The PDK used here is ASAP7 with modified .lib files: the timing, capacitance and power values were changed, while the .lef, .gds and wire RC files are unchanged. All results below are for the modified .lib, and differ from what the original PDK gives.

==> src/rtl/sha3_digest_serializer_pkg.sv <==
// rtl/sha3_digest_serializer_pkg.sv - Keccak state width, digest mode encoding and serializer FSM states
package sha3_pkg;

  localparam int STATE_WIDTH = 1600;
  // Wide enough for the largest word count (512 bits in 16-bit words = 32).
  localparam int CNT_WIDTH   = 6;

  typedef enum logic [1:0] {
    MODE_224 = 2'b00,
    MODE_256 = 2'b01,
    MODE_384 = 2'b10,
    MODE_512 = 2'b11
  } sha3_mode_t;

  typedef enum logic {
    IDLE = 1'b0,
    SEND = 1'b1
  } ser_state_t;

  function automatic int digest_bits(input sha3_mode_t m);
    case (m)
      MODE_224: return 224;
      MODE_256: return 256;
      MODE_384: return 384;
      default:  return 512;
    endcase
  endfunction

endpackage

==> src/rtl/sha3_digest_serializer_if.sv <==
// rtl/sha3_digest_serializer_if.sv - state capture and digest word stream signals of the serializer
interface sha3_digest_serializer_if #(
  parameter int DATA_WIDTH = 16
);
  import sha3_pkg::*;

  logic [STATE_WIDTH-1:0] state_in;
  logic                   state_valid;
  logic                   state_ready;
  logic [1:0]             mode;
  logic [DATA_WIDTH-1:0]  m_data;
  logic                   m_valid;
  logic                   m_ready;
  logic                   m_last;
  logic                   busy;

  // master is the serializer itself; slave is the environment around it.
  modport master (
    input  state_in, state_valid, mode, m_ready,
    output state_ready, m_data, m_valid, m_last, busy
  );

  modport slave (
    output state_in, state_valid, mode, m_ready,
    input  state_ready, m_data, m_valid, m_last, busy
  );

endinterface

==> src/rtl/sha3_digest_serializer.sv <==
// rtl/sha3_digest_serializer.sv - captures a final Keccak state and streams its digest MSB-first in DATA_WIDTH words
module sha3_digest_serializer
  import sha3_pkg::*;
#(
  parameter int DATA_WIDTH = 16
) (
  input  logic                      clk,
  input  logic                      RST,
  sha3_digest_serializer_if.master  bus
);

  ser_state_t             state_q, state_d;
  logic [STATE_WIDTH-1:0] shreg;
  logic [CNT_WIDTH-1:0]   cnt;
  sha3_mode_t             mode_q;
  logic                   capture, xfer;
  logic                   active, final_word;
  logic [DATA_WIDTH-1:0]  tail_mask;

  function automatic logic [CNT_WIDTH-1:0] word_count(input sha3_mode_t m);
    int n;
    n = (digest_bits(m) + DATA_WIDTH - 1) / DATA_WIDTH;
    return CNT_WIDTH'(n);
  endfunction

  // A digest that does not fill its last word keeps only its own bits in the MSBs.
  function automatic logic [DATA_WIDTH-1:0] final_mask(input sha3_mode_t m);
    int rem;
    logic [DATA_WIDTH-1:0] ones;
    rem  = digest_bits(m) % DATA_WIDTH;
    ones = '1;
    if (rem == 0) return ones;
    return ~(ones >> rem);
  endfunction

  always_ff @(posedge clk) begin
    if (RST) state_q <= IDLE;
    else     state_q <= state_d;
  end

  always_comb begin
    state_d = state_q;
    capture = 1'b0;
    xfer    = 1'b0;
    case (state_q)
      IDLE: begin
        if (bus.state_valid) begin
          capture = 1'b1;
          state_d = SEND;
        end
      end
      SEND: begin
        if (bus.m_ready) begin
          xfer = 1'b1;
          if (final_word) state_d = IDLE;
        end
      end
    endcase
  end

  always_ff @(posedge clk) begin
    if (RST) begin
      shreg  <= '0;
      cnt    <= '0;
      mode_q <= MODE_224;
    end else if (capture) begin
      shreg  <= bus.state_in;
      cnt    <= word_count(sha3_mode_t'(bus.mode));
      mode_q <= sha3_mode_t'(bus.mode);
    end else if (xfer) begin
      shreg  <= {shreg[STATE_WIDTH-DATA_WIDTH-1:0], {DATA_WIDTH{1'b0}}};
      cnt    <= cnt - CNT_WIDTH'(1);
    end
  end

  // Outputs are gated by RST so an abort emits nothing in the reset cycle.
  assign active     = (state_q == SEND) && !RST;
  assign final_word = (cnt == CNT_WIDTH'(1));
  assign tail_mask  = final_word ? final_mask(mode_q) : '1;

  assign bus.state_ready = (state_q == IDLE) && !RST;
  assign bus.m_valid     = active;
  assign bus.busy        = active;
  assign bus.m_last      = active && final_word;
  assign bus.m_data      = shreg[STATE_WIDTH-1 -: DATA_WIDTH] & tail_mask;

endmodule

==> src/flat_wrapper.sv <==
// flat-port wrapper written by rule: the top's interface ports become plain ports
module sha3_digest_serializer_flat import sha3_pkg::*;
#(
  parameter int DATA_WIDTH = 16
)
  (clk, RST, bus_state_in, bus_state_valid, bus_mode, bus_m_ready, bus_state_ready, bus_m_data, bus_m_valid, bus_m_last, bus_busy);
  sha3_digest_serializer_if #(.DATA_WIDTH(DATA_WIDTH)) bus_i ();
  input  logic clk;
  input  logic RST;
  input wire logic [$bits(bus_i.state_in)-1:0] bus_state_in;
  input wire logic [$bits(bus_i.state_valid)-1:0] bus_state_valid;
  input wire logic [$bits(bus_i.mode)-1:0] bus_mode;
  input wire logic [$bits(bus_i.m_ready)-1:0] bus_m_ready;
  output wire logic [$bits(bus_i.state_ready)-1:0] bus_state_ready;
  output wire logic [$bits(bus_i.m_data)-1:0] bus_m_data;
  output wire logic [$bits(bus_i.m_valid)-1:0] bus_m_valid;
  output wire logic [$bits(bus_i.m_last)-1:0] bus_m_last;
  output wire logic [$bits(bus_i.busy)-1:0] bus_busy;
  assign bus_i.state_in = bus_state_in;
  assign bus_i.state_valid = bus_state_valid;
  assign bus_i.mode = bus_mode;
  assign bus_i.m_ready = bus_m_ready;
  assign bus_state_ready = bus_i.state_ready;
  assign bus_m_data = bus_i.m_data;
  assign bus_m_valid = bus_i.m_valid;
  assign bus_m_last = bus_i.m_last;
  assign bus_busy = bus_i.busy;
  sha3_digest_serializer #(.DATA_WIDTH(DATA_WIDTH)) u_core (.clk(clk), .RST(RST), .bus(bus_i));
endmodule
==> config.mk <==
export PLATFORM = asap7
export DESIGN_NAME = sha3_digest_serializer_flat
export DESIGN_NICKNAME = d
export VERILOG_FILES = /design/src/rtl/sha3_digest_serializer_pkg.sv /design/src/rtl/sha3_digest_serializer_if.sv /design/src/rtl/sha3_digest_serializer.sv /design/src/flat_wrapper.sv
export SDC_FILE = /design/constraint.sdc
export NUM_CORES = 2
export LEC_CHECK = 0
export BC_NLDM_LIB_FILES = /design/modified/asap7sc7p5t_AO_RVT_FF_nldm_211120.lib /design/modified/asap7sc7p5t_INVBUF_RVT_FF_nldm_220122.lib /design/modified/asap7sc7p5t_OA_RVT_FF_nldm_211120.lib /design/modified/asap7sc7p5t_SIMPLE_RVT_FF_nldm_211120.lib /design/modified/asap7sc7p5t_SEQ_RVT_FF_nldm_220123.lib
export BUFFER_PORTS_ARGS = -buffer_cell BUFx2_ASAP7_75t_R
export CAP_MARGIN = 20
export CORE_AREA = 1.5 1.5 54.3 54.5
export CORNER = BC
export DETAILED_ROUTE_END_ITERATION = 8
export DIE_AREA = 0 0 55.8 56
export HOLD_SLACK_MARGIN = 10.0
export PLACE_DENSITY = 0.64
export SYNTH_ARGS = -nofsm -noshare
export SYNTH_HDL_FRONTEND = slang
export SYNTH_SLANG_ARGS = --single-unit
==> constraint.sdc <==
# times in ps, capacitances in fF
create_clock -name clk -period 220 [get_ports clk]
set_clock_uncertainty 5 [all_clocks]
set_input_delay 22 -clock clk [delete_from_list [all_inputs] [get_ports clk]]
set_output_delay 22 -clock clk [all_outputs]
set_load 1 [all_outputs]
==> asap7_excerpts/config.mk <==
# Some lines of asap7/config.mk
# A value set with ?= is a default, which the design's own settings replace.
export DONT_USE_CELLS          = *x1p*_ASAP7* *xp*_ASAP7*
export DONT_USE_CELLS          += SDF* ICG*
export PLACE_DENSITY ?= 0.60
export MIN_ROUTING_LAYER       ?= M2
export MIN_CLK_ROUTING_LAYER   ?= M4
export MAX_ROUTING_LAYER       ?= M7
==> asap7_excerpts/tech.lef <==
# Some lines of asap7/lef/asap7_tech_1x_201209.lef
LAYER M1
  TYPE ROUTING ;
  DIRECTION VERTICAL ;
  PITCH 0.036 ;
  WIDTH 0.018 ;
END M1
LAYER M2
  TYPE ROUTING ;
  DIRECTION HORIZONTAL ;
  WIDTH 0.018 ;
  PITCH 0.045 0.036 ;
END M2
LAYER M3
  TYPE ROUTING ;
  DIRECTION VERTICAL ;
  PITCH 0.036 ;
  WIDTH 0.018 ;
END M3
LAYER M4
  TYPE ROUTING ;
  DIRECTION HORIZONTAL ;
  PITCH 0.048 ;
  WIDTH 0.024 ;
END M4
LAYER M5
  TYPE ROUTING ;
  DIRECTION VERTICAL ;
  PITCH 0.048 ;
  WIDTH 0.024 ;
END M5
LAYER M6
  TYPE ROUTING ;
  DIRECTION HORIZONTAL ;
  PITCH 0.064 ;
  WIDTH 0.032 ;
END M6
LAYER M7
  TYPE ROUTING ;
  DIRECTION VERTICAL ;
  PITCH 0.064 ;
  WIDTH 0.032 ;
  TYPE ROUTING ;
  DIRECTION VERTICAL ;
END M7
# Some lines of asap7/lef/asap7sc7p5t_28_R_1x_220121a.lef
SITE asap7sc7p5t
  CLASS CORE ;
  SIZE 0.054 BY 0.270 ;
END asap7sc7p5t
==> asap7_excerpts/setRC.tcl <==
# Some lines of asap7/setRC.tcl
# Resistance in kohm and capacitance in fF, per um of wire. Final timing uses extracted values instead.
set_layer_rc -layer M2 -resistance 4.62311E-02 -capacitance 1.84542E-01
set_layer_rc -layer M3 -resistance 3.63251E-02 -capacitance 1.53955E-01
set_layer_rc -layer M4 -resistance 2.03083E-02 -capacitance 1.89434E-01
set_layer_rc -layer M5 -resistance 1.93005E-02 -capacitance 1.71593E-01
set_layer_rc -layer M6 -resistance 1.18619E-02 -capacitance 1.76146E-01
set_layer_rc -layer M7 -resistance 1.25311E-02 -capacitance 1.47030E-01
set_wire_rc -signal -resistance 3.23151E-02 -capacitance 1.73323E-01
set_wire_rc -clock -resistance 5.13971E-02 -capacitance 1.44549E-01
==> asap7_excerpts/modified/cells.lib <==
/* modified .lib (not the original values) */
/* An excerpt, not the whole library; the values are the modified ones that the flow read. Cells:
   for some kinds of gate, the type with the most instances after synthesis. Some cells of the worst
   setup path after layout are included. Some of that path's arcs have their delay table, with only
   the index points near the path's slews and loads. Where several tables fit an arc's edges, the
   slowest sets its delay; tables that set no delay on this path are left out. Further tables are
   examples, with their first few index points only. Units and nominal conditions, the same in each
   file, are given once. Everything else is left out. */
/* /design/modified/asap7sc7p5t_AO_RVT_FF_nldm_211120.lib (modified) */
library (asap7sc7p5t_AO_RVT_FF_nldm_211120) {
  delay_model : table_lookup;
  capacitive_load_unit (1,ff);
  leakage_power_unit : "1pW";
  time_unit : "1ps";
  voltage_unit : "1V";
  nom_voltage : 0.77;
  lu_table_template (delay_template_7x7_x1) {
    variable_1 : input_net_transition;
    variable_2 : total_output_net_capacitance;
  }
  power_lut_template (power_template_7x7_x1) {
    variable_1 : input_transition_time;
    variable_2 : total_output_net_capacitance;
  }
  cell (AOI211x1_ASAP7_75t_R) {
    area : 0.17496;
    leakage_power () {
      value : 25.1978;
    }
    pin (Y) {
      direction : output;
      function : "(!A1 * !B * !C) + (!A2 * !B * !C)";
      timing () {
        related_pin : "B";
        timing_sense : negative_unate;
        timing_type : combinational;
        when : "(!A1 * A2 * !C)";
        cell_rise (delay_template_7x7_x1) {
          index_1 ("10, 20, 40");
          index_2 ("1.44, 2.88");
          values ( \
            "11.1696, 15.8094", \
            "13.0357, 17.7768", \
            "15.7826, 21.3207" \
          );
        }
      }
      internal_power () {
        related_pin : "C";
        when : "(!A1 * !A2 * !B)";
        rise_power (power_template_7x7_x1) {
          index_1 ("5, 10");
          index_2 ("0.72, 1.44, 2.88");
          values ( \
            "0.285523, 0.290501, 0.294986", \
            "0.279154, 0.282535, 0.287157" \
          );
        }
      }
    }
    pin (A1) {
      direction : input;
      capacitance : 0.750931;
      rise_capacitance : 0.743822;
      fall_capacitance : 0.750931;
    }
    pin (A2) {
      direction : input;
      capacitance : 0.81754;
      rise_capacitance : 0.804573;
      fall_capacitance : 0.81754;
    }
    pin (B) {
      direction : input;
      capacitance : 0.79956;
      rise_capacitance : 0.786185;
      fall_capacitance : 0.79956;
    }
    pin (C) {
      direction : input;
      capacitance : 0.868938;
      rise_capacitance : 0.868938;
      fall_capacitance : 0.867585;
    }
  }
}
/* /design/modified/asap7sc7p5t_INVBUF_RVT_FF_nldm_220122.lib (modified) */
library (asap7sc7p5t_INVBUF_RVT_FF_nldm_211120) {
  lu_table_template (delay_template_7x7_x1) {
    variable_1 : input_net_transition;
    variable_2 : total_output_net_capacitance;
  }
  cell (BUFx2_ASAP7_75t_R) {
    area : 0.0729;
    leakage_power () {
      value : 36.531;
    }
    pin (Y) {
      direction : output;
      function : "A";
    }
    pin (A) {
      direction : input;
      capacitance : 0.502027;
      rise_capacitance : 0.502027;
      fall_capacitance : 0.501734;
    }
  }
  cell (BUFx3_ASAP7_75t_R) {
    area : 0.08748;
    pin (Y) {
      direction : output;
      function : "A";
      timing () {
        related_pin : "A";
        timing_sense : positive_unate;
        timing_type : combinational;
        cell_fall (delay_template_7x7_x1) {
          index_1 ("20, 40, 80");
          index_2 ("2.88, 5.76, 11.52, 23.04, 46.08");
          values ( \
            "17.9269, 20.5601, 25.2281, 34.0383, 51.3877", \
            "22.4977, 25.2477, 30.0076, 38.8596, 56.2181", \
            "28.9045, 31.8112, 36.6827, 45.6027, 63.0011" \
          );
        }
      }
    }
    pin (A) {
      direction : input;
      capacitance : 0.603356;
      rise_capacitance : 0.603228;
      fall_capacitance : 0.603356;
    }
  }
  cell (INVx1_ASAP7_75t_R) {
    area : 0.04374;
    leakage_power () {
      value : 15.6558;
    }
    pin (Y) {
      direction : output;
      function : "!A";
    }
    pin (A) {
      direction : input;
      capacitance : 0.581159;
      rise_capacitance : 0.581126;
      fall_capacitance : 0.581159;
    }
  }
  cell (INVx6_ASAP7_75t_R) {
    area : 0.11664;
    pin (Y) {
      direction : output;
      function : "!A";
      timing () {
        related_pin : "A";
        timing_sense : negative_unate;
        timing_type : combinational;
        cell_rise (delay_template_7x7_x1) {
          index_1 ("10, 20");
          index_2 ("5.76, 11.52");
          values ( \
            "7.49539, 10.2975", \
            "9.77625, 13.481" \
          );
        }
      }
    }
    pin (A) {
      direction : input;
      capacitance : 3.28655;
      rise_capacitance : 3.28655;
      fall_capacitance : 3.28461;
    }
  }
}
/* /design/modified/asap7sc7p5t_OA_RVT_FF_nldm_211120.lib (modified) */
library (asap7sc7p5t_OA_RVT_FF_nldm_211120) {
  lu_table_template (delay_template_7x7_x1) {
    variable_1 : input_net_transition;
    variable_2 : total_output_net_capacitance;
  }
  power_lut_template (power_template_7x7_x1) {
    variable_1 : input_transition_time;
    variable_2 : total_output_net_capacitance;
  }
  cell (OA211x2_ASAP7_75t_R) {
    area : 0.11664;
    leakage_power () {
      value : 46.1454;
    }
    pin (Y) {
      direction : output;
      function : "(A1 * B * C) + (A2 * B * C)";
      timing () {
        related_pin : "C";
        timing_sense : positive_unate;
        timing_type : combinational;
        when : "(A1 * A2 * B)";
        cell_fall (delay_template_7x7_x1) {
          index_1 ("40, 80");
          index_2 ("1.44, 2.88, 5.76");
          values ( \
            "50.3693, 54.1421, 60.0747", \
            "65.9254, 69.9395, 76.1252" \
          );
        }
      }
      internal_power () {
        related_pin : "C";
        when : "(!A1 * A2 * B)";
        rise_power (power_template_7x7_x1) {
          index_1 ("5, 10, 20");
          index_2 ("1.44, 2.88");
          values ( \
            "0.285408, 0.292869", \
            "0.282761, 0.28997", \
            "0.279476, 0.285566" \
          );
        }
      }
    }
    pin (A1) {
      direction : input;
      capacitance : 0.411286;
      rise_capacitance : 0.407846;
      fall_capacitance : 0.411286;
    }
    pin (A2) {
      direction : input;
      capacitance : 0.433518;
      rise_capacitance : 0.433251;
      fall_capacitance : 0.433518;
    }
    pin (B) {
      direction : input;
      capacitance : 0.332133;
      rise_capacitance : 0.332133;
      fall_capacitance : 0.327021;
    }
    pin (C) {
      direction : input;
      capacitance : 0.339918;
      rise_capacitance : 0.339918;
      fall_capacitance : 0.333748;
    }
  }
}
/* /design/modified/asap7sc7p5t_SIMPLE_RVT_FF_nldm_211120.lib (modified) */
library (asap7sc7p5t_SIMPLE_RVT_FF_nldm_250407) {
  lu_table_template (delay_template_7x7) {
    variable_1 : input_net_transition;
    variable_2 : total_output_net_capacitance;
  }
  cell (AND2x2_ASAP7_75t_R) {
    area : 0.08748;
    cell_leakage_power : 42.9531;
    leakage_power () {
      value : 42.9531;
    }
    pin (Y) {
      direction : output;
      function : "(A * B)";
      timing () {
        related_pin : "A";
        timing_sense : positive_unate;
        timing_type : combinational;
        cell_rise (delay_template_7x7) {
          index_1 ("5, 10");
          index_2 ("1.44, 2.88");
          values ( \
            "13.1938, 15.453", \
            "14.0745, 16.3315" \
          );
        }
      }
    }
    pin (A) {
      direction : input;
      capacitance : 0.503319;
      rise_capacitance : 0.503319;
      fall_capacitance : 0.49327;
    }
    pin (B) {
      direction : input;
      capacitance : 0.51354;
      rise_capacitance : 0.512764;
      fall_capacitance : 0.51354;
    }
  }
  cell (NAND2x1_ASAP7_75t_R) {
    area : 0.08748;
    cell_leakage_power : 46.7346;
    leakage_power () {
      value : 46.7346;
    }
    pin (Y) {
      direction : output;
      function : "(!A) + (!B)";
    }
    pin (A) {
      direction : input;
      capacitance : 0.722917;
      rise_capacitance : 0.722917;
      fall_capacitance : 0.700358;
    }
    pin (B) {
      direction : input;
      capacitance : 0.723969;
      rise_capacitance : 0.72289;
      fall_capacitance : 0.723969;
    }
  }
  cell (NAND2x2_ASAP7_75t_R) {
    area : 0.1458;
    pin (Y) {
      direction : output;
      function : "(!A) + (!B)";
      timing () {
        related_pin : "B";
        timing_sense : negative_unate;
        timing_type : combinational;
        cell_fall (delay_template_7x7) {
          index_1 ("5, 10");
          index_2 ("1.44, 2.88");
          values ( \
            "6.80658, 8.83041", \
            "8.30119, 10.726" \
          );
        }
      }
    }
    pin (A) {
      direction : input;
      capacitance : 1.40639;
      rise_capacitance : 1.40639;
      fall_capacitance : 1.36425;
    }
    pin (B) {
      direction : input;
      capacitance : 1.48858;
      rise_capacitance : 1.48603;
      fall_capacitance : 1.48858;
    }
  }
  cell (NOR2x1_ASAP7_75t_R) {
    area : 0.08748;
    cell_leakage_power : 28.4412;
    leakage_power () {
      value : 28.4412;
    }
    pin (Y) {
      direction : output;
      function : "(!A * !B)";
      timing () {
        related_pin : "A";
        timing_sense : negative_unate;
        timing_type : combinational;
        cell_rise (delay_template_7x7) {
          index_1 ("5, 10");
          index_2 ("0.72, 1.44");
          values ( \
            "8.03138, 10.2675", \
            "9.47399, 11.7814" \
          );
        }
      }
    }
    pin (A) {
      direction : input;
      capacitance : 0.904235;
      rise_capacitance : 0.873783;
      fall_capacitance : 0.904235;
    }
    pin (B) {
      direction : input;
      capacitance : 0.916478;
      rise_capacitance : 0.916478;
      fall_capacitance : 0.914851;
    }
  }
  cell (OR3x1_ASAP7_75t_R) {
    area : 0.08748;
    cell_leakage_power : 48.0524;
    leakage_power () {
      value : 48.0524;
    }
    pin (Y) {
      direction : output;
      function : "(A) + (B) + (C)";
      timing () {
        related_pin : "A";
        timing_sense : positive_unate;
        timing_type : combinational;
        cell_rise (delay_template_7x7) {
          index_1 ("5, 10");
          index_2 ("0.72, 1.44");
          values ( \
            "14.479, 17.4958", \
            "16.5187, 19.5393" \
          );
        }
      }
    }
    pin (A) {
      direction : input;
      capacitance : 0.653695;
      rise_capacitance : 0.653695;
      fall_capacitance : 0.652467;
    }
    pin (B) {
      direction : input;
      capacitance : 0.613187;
      rise_capacitance : 0.60146;
      fall_capacitance : 0.613187;
    }
    pin (C) {
      direction : input;
      capacitance : 0.646268;
      rise_capacitance : 0.633163;
      fall_capacitance : 0.646268;
    }
  }
  cell (XNOR2x2_ASAP7_75t_R) {
    area : 0.16038;
    cell_leakage_power : 98.7936;
    leakage_power () {
      value : 98.7936;
    }
    pin (Y) {
      direction : output;
      function : "(A * B) + (!A * !B)";
      timing () {
        related_pin : "A";
        timing_sense : non_unate;
        timing_type : combinational;
        cell_rise (delay_template_7x7) {
          index_1 ("5, 10");
          index_2 ("1.44, 2.88");
          values ( \
            "20.5279, 22.7727", \
            "21.6718, 23.9219" \
          );
        }
      }
    }
    pin (A) {
      direction : input;
      capacitance : 1.0606;
      rise_capacitance : 1.05431;
      fall_capacitance : 1.0606;
    }
    pin (B) {
      direction : input;
      capacitance : 0.994053;
      rise_capacitance : 0.994053;
      fall_capacitance : 0.899853;
    }
  }
}
/* /design/modified/asap7sc7p5t_SEQ_RVT_FF_nldm_220123.lib (modified) */
library (asap7sc7p5t_SEQ_RVT_FF_nldm_220123) {
  lu_table_template (delay_template_7x7) {
    variable_1 : input_net_transition;
    variable_2 : total_output_net_capacitance;
  }
  power_lut_template (passive_power_template_7x1) {
    variable_1 : input_transition_time;
  }
  cell (DFFHQNx1_ASAP7_75t_R) {
    area : 0.2916;
    leakage_power () {
      value : 82.8839;
    }
    pin (QN) {
      direction : output;
      function : "IQN";
      timing () {
        related_pin : "CLK";
        timing_sense : non_unate;
        timing_type : rising_edge;
        cell_fall (delay_template_7x7) {
          index_1 ("10, 20");
          index_2 ("0.72, 1.44");
          values ( \
            "41.845, 46.2732", \
            "45.2116, 49.641" \
          );
        }
      }
    }
    pin (CLK) {
      direction : input;
      capacitance : 0.52201;
      rise_capacitance : 0.517449;
      fall_capacitance : 0.52201;
      internal_power () {
        when : "(!D * !QN)";
        fall_power (passive_power_template_7x1) {
          index_1 ("5, 10");
          values ( \
            "0.693441, 0.687844" \
          );
        }
      }
    }
    pin (D) {
      direction : input;
      capacitance : 0.62135;
      rise_capacitance : 0.62135;
      fall_capacitance : 0.619256;
    }
    ff (IQN,IQNN) {
      clocked_on : "CLK";
      next_state : "!D";
    }
  }
}
The following results are with the modified .lib, not the original.
# The excerpt's cells in the synthesized netlist
[synth_cell_usage] cell="DFFHQNx1" count=1607 total_area_um2=468.601
[synth_cell_usage] cell="NAND2x1" count=1603 total_area_um2=140.230
[synth_cell_usage] cell="OA211x2" count=1600 total_area_um2=186.624
[synth_cell_usage] cell="AOI211x1" count=1584 total_area_um2=277.137
[synth_cell_usage] cell="BUFx2" count=705 total_area_um2=51.394
[synth_cell_usage] cell="BUFx3" count=38 total_area_um2=3.324
[synth_cell_usage] cell="INVx1" count=22 total_area_um2=0.962
[synth_cell_usage] cell="AND2x2" count=4 total_area_um2=0.350
[synth_cell_usage] cell="NOR2x1" count=3 total_area_um2=0.262
[synth_cell_usage] cell="OR3x1" count=2 total_area_um2=0.175
[synth_cell_usage] cell="XNOR2x2" count=1 total_area_um2=0.160
[synth_cell_usage] cell="NAND2x2" count=1 total_area_um2=0.146
[synth_cell_usage] cell="INVx6" count=1 total_area_um2=0.117
[synth_cell_usage] cell="types not in the excerpt (16)" count=208 total_area_um2=30.049
[synth_cell_usage] cell="total" count=7379 total_area_um2=1159.533

# Worst setup path after layout, arc by arc
# Loads are pin plus wire capacitance. Wire resistance can move a delay away from a plain table lookup.
[layout_path_start] kind="reg2reg" launch_clock_arrival_ps=75.6
[layout_arcs] cell="DFFHQNx1" arc="CLK to QN" edge_in_out="rise to fall" input_wire_delay_ps=0.0 in_slew_ps=13.3 load_fF=1.44 arc_delay_ps=47.3
[layout_arcs] cell="BUFx3" arc="A to Y" edge_in_out="fall to fall" input_wire_delay_ps=0.1 in_slew_ps=21.5 load_fF=4.13 arc_delay_ps=19.2
[layout_arcs] cell="INVx6" arc="A to Y" edge_in_out="fall to rise" input_wire_delay_ps=0.4 in_slew_ps=10.7 load_fF=2.20 arc_delay_ps=5.9
[layout_arcs] cell="NAND2x2" arc="B to Y" edge_in_out="rise to fall" input_wire_delay_ps=0.2 in_slew_ps=5.5 load_fF=2.38 arc_delay_ps=8.3
[layout_arcs] cell="BUFx6f" arc="A to Y" edge_in_out="fall to fall" input_wire_delay_ps=0.1 in_slew_ps=11.7 load_fF=3.05 arc_delay_ps=13.5
[layout_arcs] cell="BUFx12f" arc="A to Y" edge_in_out="fall to fall" input_wire_delay_ps=0.3 in_slew_ps=6.0 load_fF=18.50 arc_delay_ps=11.8
[layout_arcs] cell="BUFx3" arc="A to Y" edge_in_out="fall to fall" input_wire_delay_ps=17.7 in_slew_ps=56.9 load_fF=20.55 arc_delay_ps=34.7
[layout_arcs] cell="OA211x2" arc="C to Y" edge_in_out="fall to fall" input_wire_delay_ps=10.7 in_slew_ps=52.2 load_fF=1.41 arc_delay_ps=55.0
[layout_arcs] cell="AOI211x1" arc="B to Y" edge_in_out="fall to rise" input_wire_delay_ps=0.2 in_slew_ps=15.1 load_fF=1.56 arc_delay_ps=12.4
[layout_capture] arrival_time_ps=313.6 required_ps=274.9 setup_slack_ps=-38.8

The following results are with the modified .lib, not the original.
==> results.sh <==
export IMPL_crit_family="buffers and inverters"
export IMPL_end_kind="register"
export IMPL_outcome="complete, but fails checks"
export IMPL_slew_headroom_pct=50.60
export IMPL_grt_pass1_wl_mm=57.26
export IMPL_crit_chain="BUFx3 -> INVx6 -> NAND2x2 -> BUFx6f -> BUFx12f -> BUFx3 -> OA211x2 -> AOI211x1"
export IMPL_cts_sinks=1607
export IMPL_synth_avg_cell_area_sq_um=0.1571
export IMPL_worst_pin_slew_ps=158.1
export IMPL_pwr_share_clk_pct=34.9
export IMPL_synthAdderAreaFrac_pct=0
export IMPL_yosys_cell_count_top_type="DFFHQNx1"
export IMPL_dr_first_iter_drc_count=3081
export IMPL_synth_compound_area_share_pct=40.20
export IMPL_crit_top_cell="BUFx3"
export IMPL_holdWs_ps=-44.26
export IMPL_synthArstFlopShare_pct=0
export IMPL_die_h_um=56
export IMPL_synth_comb_area_leader="compound AO/OA/AOI/OAI gates"
export IMPL_final_period_utilization_pct=117.6
export IMPL_grt_use_total_pct=15.00
export IMPL_p_switching_w=0.008415
export IMPL_start_kind="register"
export IMPL_synth_top_cell_area_share_pct=40.41
export IMPL_yosys_area_share_simple_pct=12.24
export IMPL_period_needed_ps=258.8
export IMPL_yosysSeqAreaShare_pct=40.41
export IMPL_clk_pin_slew_ps=14
export IMPL_fin_util_pct=61.11
export IMPL_finalWorstSetupSlack_ps=-38.78
export IMPL_hold_viol_final=886
export IMPL_synthXorXnorAreaFrac_pct=0.02766
export IMPL_synthTopCellsByCount="DFFHQNx1, NAND2x1, OA211x2"
export IMPL_netlist_instances=7379
export IMPL_seqCellArea_sq_um=468.6
export IMPL_drt_total_wl_mm=46.63
export IMPL_antenna_cells=0
export IMPL_ios=1626
export IMPL_slowest_stage="OA211x2"
export IMPL_ir_drop_mv=14.67
export IMPL_synth_nets=8985
export IMPL_portBuffers=1625
export IMPL_route_detailed_drc=0
export IMPL_root_buffer="BUFx16f"
export IMPL_cap_violations=0
export IMPL_num_rows=195
export IMPL_cts_buffer_depth=3
export IMPL_fillCellCount=10660
export IMPL_post_drt_wl_per_cell_um=3.380
export IMPL_slew_violations=0
export IMPL_fin_nets=14740
export IMPL_grt_pass1_vias=87710
export IMPL_cts_buffers=96
export IMPL_multiInputGateArea_sq_um=612.0
export IMPL_post_dp_hpwl_mm=30.12
export IMPL_power_frac_comb_pct=26.7
export IMPL_ys_ff_latch=1607
export IMPL_core_sq_mm=0.002778
export IMPL_p_sw_share_pct=25.79
export IMPL_fp_dieW_um=55.80
export IMPL_gp_congestion=0.6164
export IMPL_grt_max_degree=78
export IMPL_synth_distinct_cells=29
export IMPL_vias=112100
export IMPL_drive_gt1_share_pct=63.79
export IMPL_rsz0062_at_grt="yes"
export IMPL_drtAntennaViolNets=0
export IMPL_path_class="register to register"
export IMPL_synth_area_leader_cell="DFFHQNx1"
export IMPL_power_density_mw_per_mm2=19230
export IMPL_synthFlopType="DFFHQNx1"
export IMPL_grt_overflow=0
export IMPL_setup_viol=1565
export IMPL_via_per_inst=8.122
export IMPL_arrival_ps=314
export IMPL_cts_tree="done"
export IMPL_worst_endpoint_required_ps=275
export IMPL_p_int_w=0.02422
export IMPL_p_total_w=0.03264
export IMPL_clk_latency_ps=80
export IMPL_clock_fmax_ghz=3.864
export IMPL_cellLeakagePower_nw=470.8
export IMPL_violations="negative hold slack, negative setup slack"
export IMPL_yosysWarnings=1
export IMPL_final_area_sq_mm=0.001697
export IMPL_die_area_sq_mm=0.003125
export IMPL_firstDrtPassIters=5
export IMPL_hp_class="primary input to register"
export IMPL_syn_area_sq_mm=0.001160
export IMPL_cp_num_buf_inv=5
export IMPL_dpl_cell_area_sq_mm=0.001271
export IMPL_cp_max_fo=39
export IMPL_synthToLayoutAreaGrowth_pct=46.38
export IMPL_slowest_delay_ps=55
export IMPL_seqPwrFrac_pct=38.5
export IMPL_h_tree_depth=3
export IMPL_start_util_pct=41.74
export IMPL_netlist_top_cells_area="DFFHQNx1, AOI211x1, OA211x2"
==> registers in the layout (all words and copies together), names as in the netlist <==
name,cells
u_core.cnt,6
u_core.state_q,1
u_core.shreg,1600
==> power by group through the flow <==
stage                     Combinational [W]  Clock, W  Sequential (W)
after detailed placement            0.00593         0          0.0128
after global placement              0.00589         0          0.0128
after global routing                0.00893    0.0117          0.0126
final                               0.00871    0.0114          0.0126
after CTS                           0.00736    0.0113          0.0125
after floorplan                     0.00476         0          0.0126
==> cells in the final DEF (no fill, tap or decap), types with 22 or more instances in the layout <==
| master | synthesis | final |
|---|---|---|
| AOI211x1 | 1584 | 1584 |
| NAND2x2 | 1 | 54 |
| INVx1 | 22 | 22 |
| BUFx4 | 0 | 54 |
| BUFx3 | 38 | 194 |
| BUFx24 | 0 | 94 |
| DFFHQNx1 | 1607 | 1607 |
| NAND2x1 | 1603 | 1550 |
| BUFx4f | 10 | 42 |
| BUFx2 | 705 | 5828 |
| BUFx12f | 7 | 201 |
| BUFx6f | 163 | 242 |
| OA211x2 | 1600 | 1600 |
==> routing by layer <==
| layer | vias to the layer above | GRT usage (%) | part of all wire, % | wire, um |
|---|---|---|---|---|
| M7 | - | 0 | 0.011 | 5 |
| M2 | 60110 | 33.22 | 31 | 14630 |
| M4 | 2002 | 5.343 | 13 | 6238 |
| M5 | 6 | 5.920 | 6.6 | 3079 |
| M6 | 2 | 0 | 0.0064 | 3 |
| M3 | 10760 | 29.18 | 49 | 22680 |
| M1 | 39180 | - | - | - |
==> metrics by stage <==
stage / setup WS (ps) / TNS (ps) / hold WS (ps) / instances
final: -38.78 / -26121 / -44.26 / 13800
after global routing: -44.78 / -39721 / -54.33 / 13800
after CTS: -30.55 / -15408 / -68.20 / 11430
after detailed placement: -21.80 / -10329 / 37.06 / 9125
after global placement: -15.24 / -7150 / 36.46 / 9125
after floorplan: 24.95 / 0 / 27.13 / 7379
==> path summary, 6_finish.rpt <==
check             depth (start not counted)                  to          startpoint  slack, ps
setup / recovery                          8   u_core.shreg[935]      u_core.state_q        -39
hold reg to reg                           1  u_core.shreg[1238]  u_core.shreg[1222]         27
hold / removal                            2   u_core.shreg[151]                 RST        -44
setup reg to reg                          8   u_core.shreg[935]      u_core.state_q        -39
==> cells by family after synthesis <==
| group | Yosys count |
|---|---|
| compound gates | 3204 |
| simple gates | 1620 |
| flops | 1607 |
| buf+inv | 946 |
| xor+xnor | 2 |
==> final cells by class <==
class                           instances  share of cell area, %
Timing Repair Buffer                 6574                  32.15
Multi-Input combinational cell       4828                  36.06
Sequential cell                      1607                  27.61
Clock inverter                         72                 0.5996
Inverter                               23                0.06356
Tap cell                              587                  1.008
Clock buffer                          106                  2.512
==> repair_timing <==
action / 4_1_cts / 5_1_grt
setup buffers: 99 / 26
gates cloned: 126 / 46
hold buffers: 1906 / 2302
endpoints found under the setup margin: 1392 / 1605
gates resized for setup: 468 / 164
endpoints found under the hold margin: 1607 / 1607
pin swaps: 127 / 53
Power figures use the tool's default switching activity.
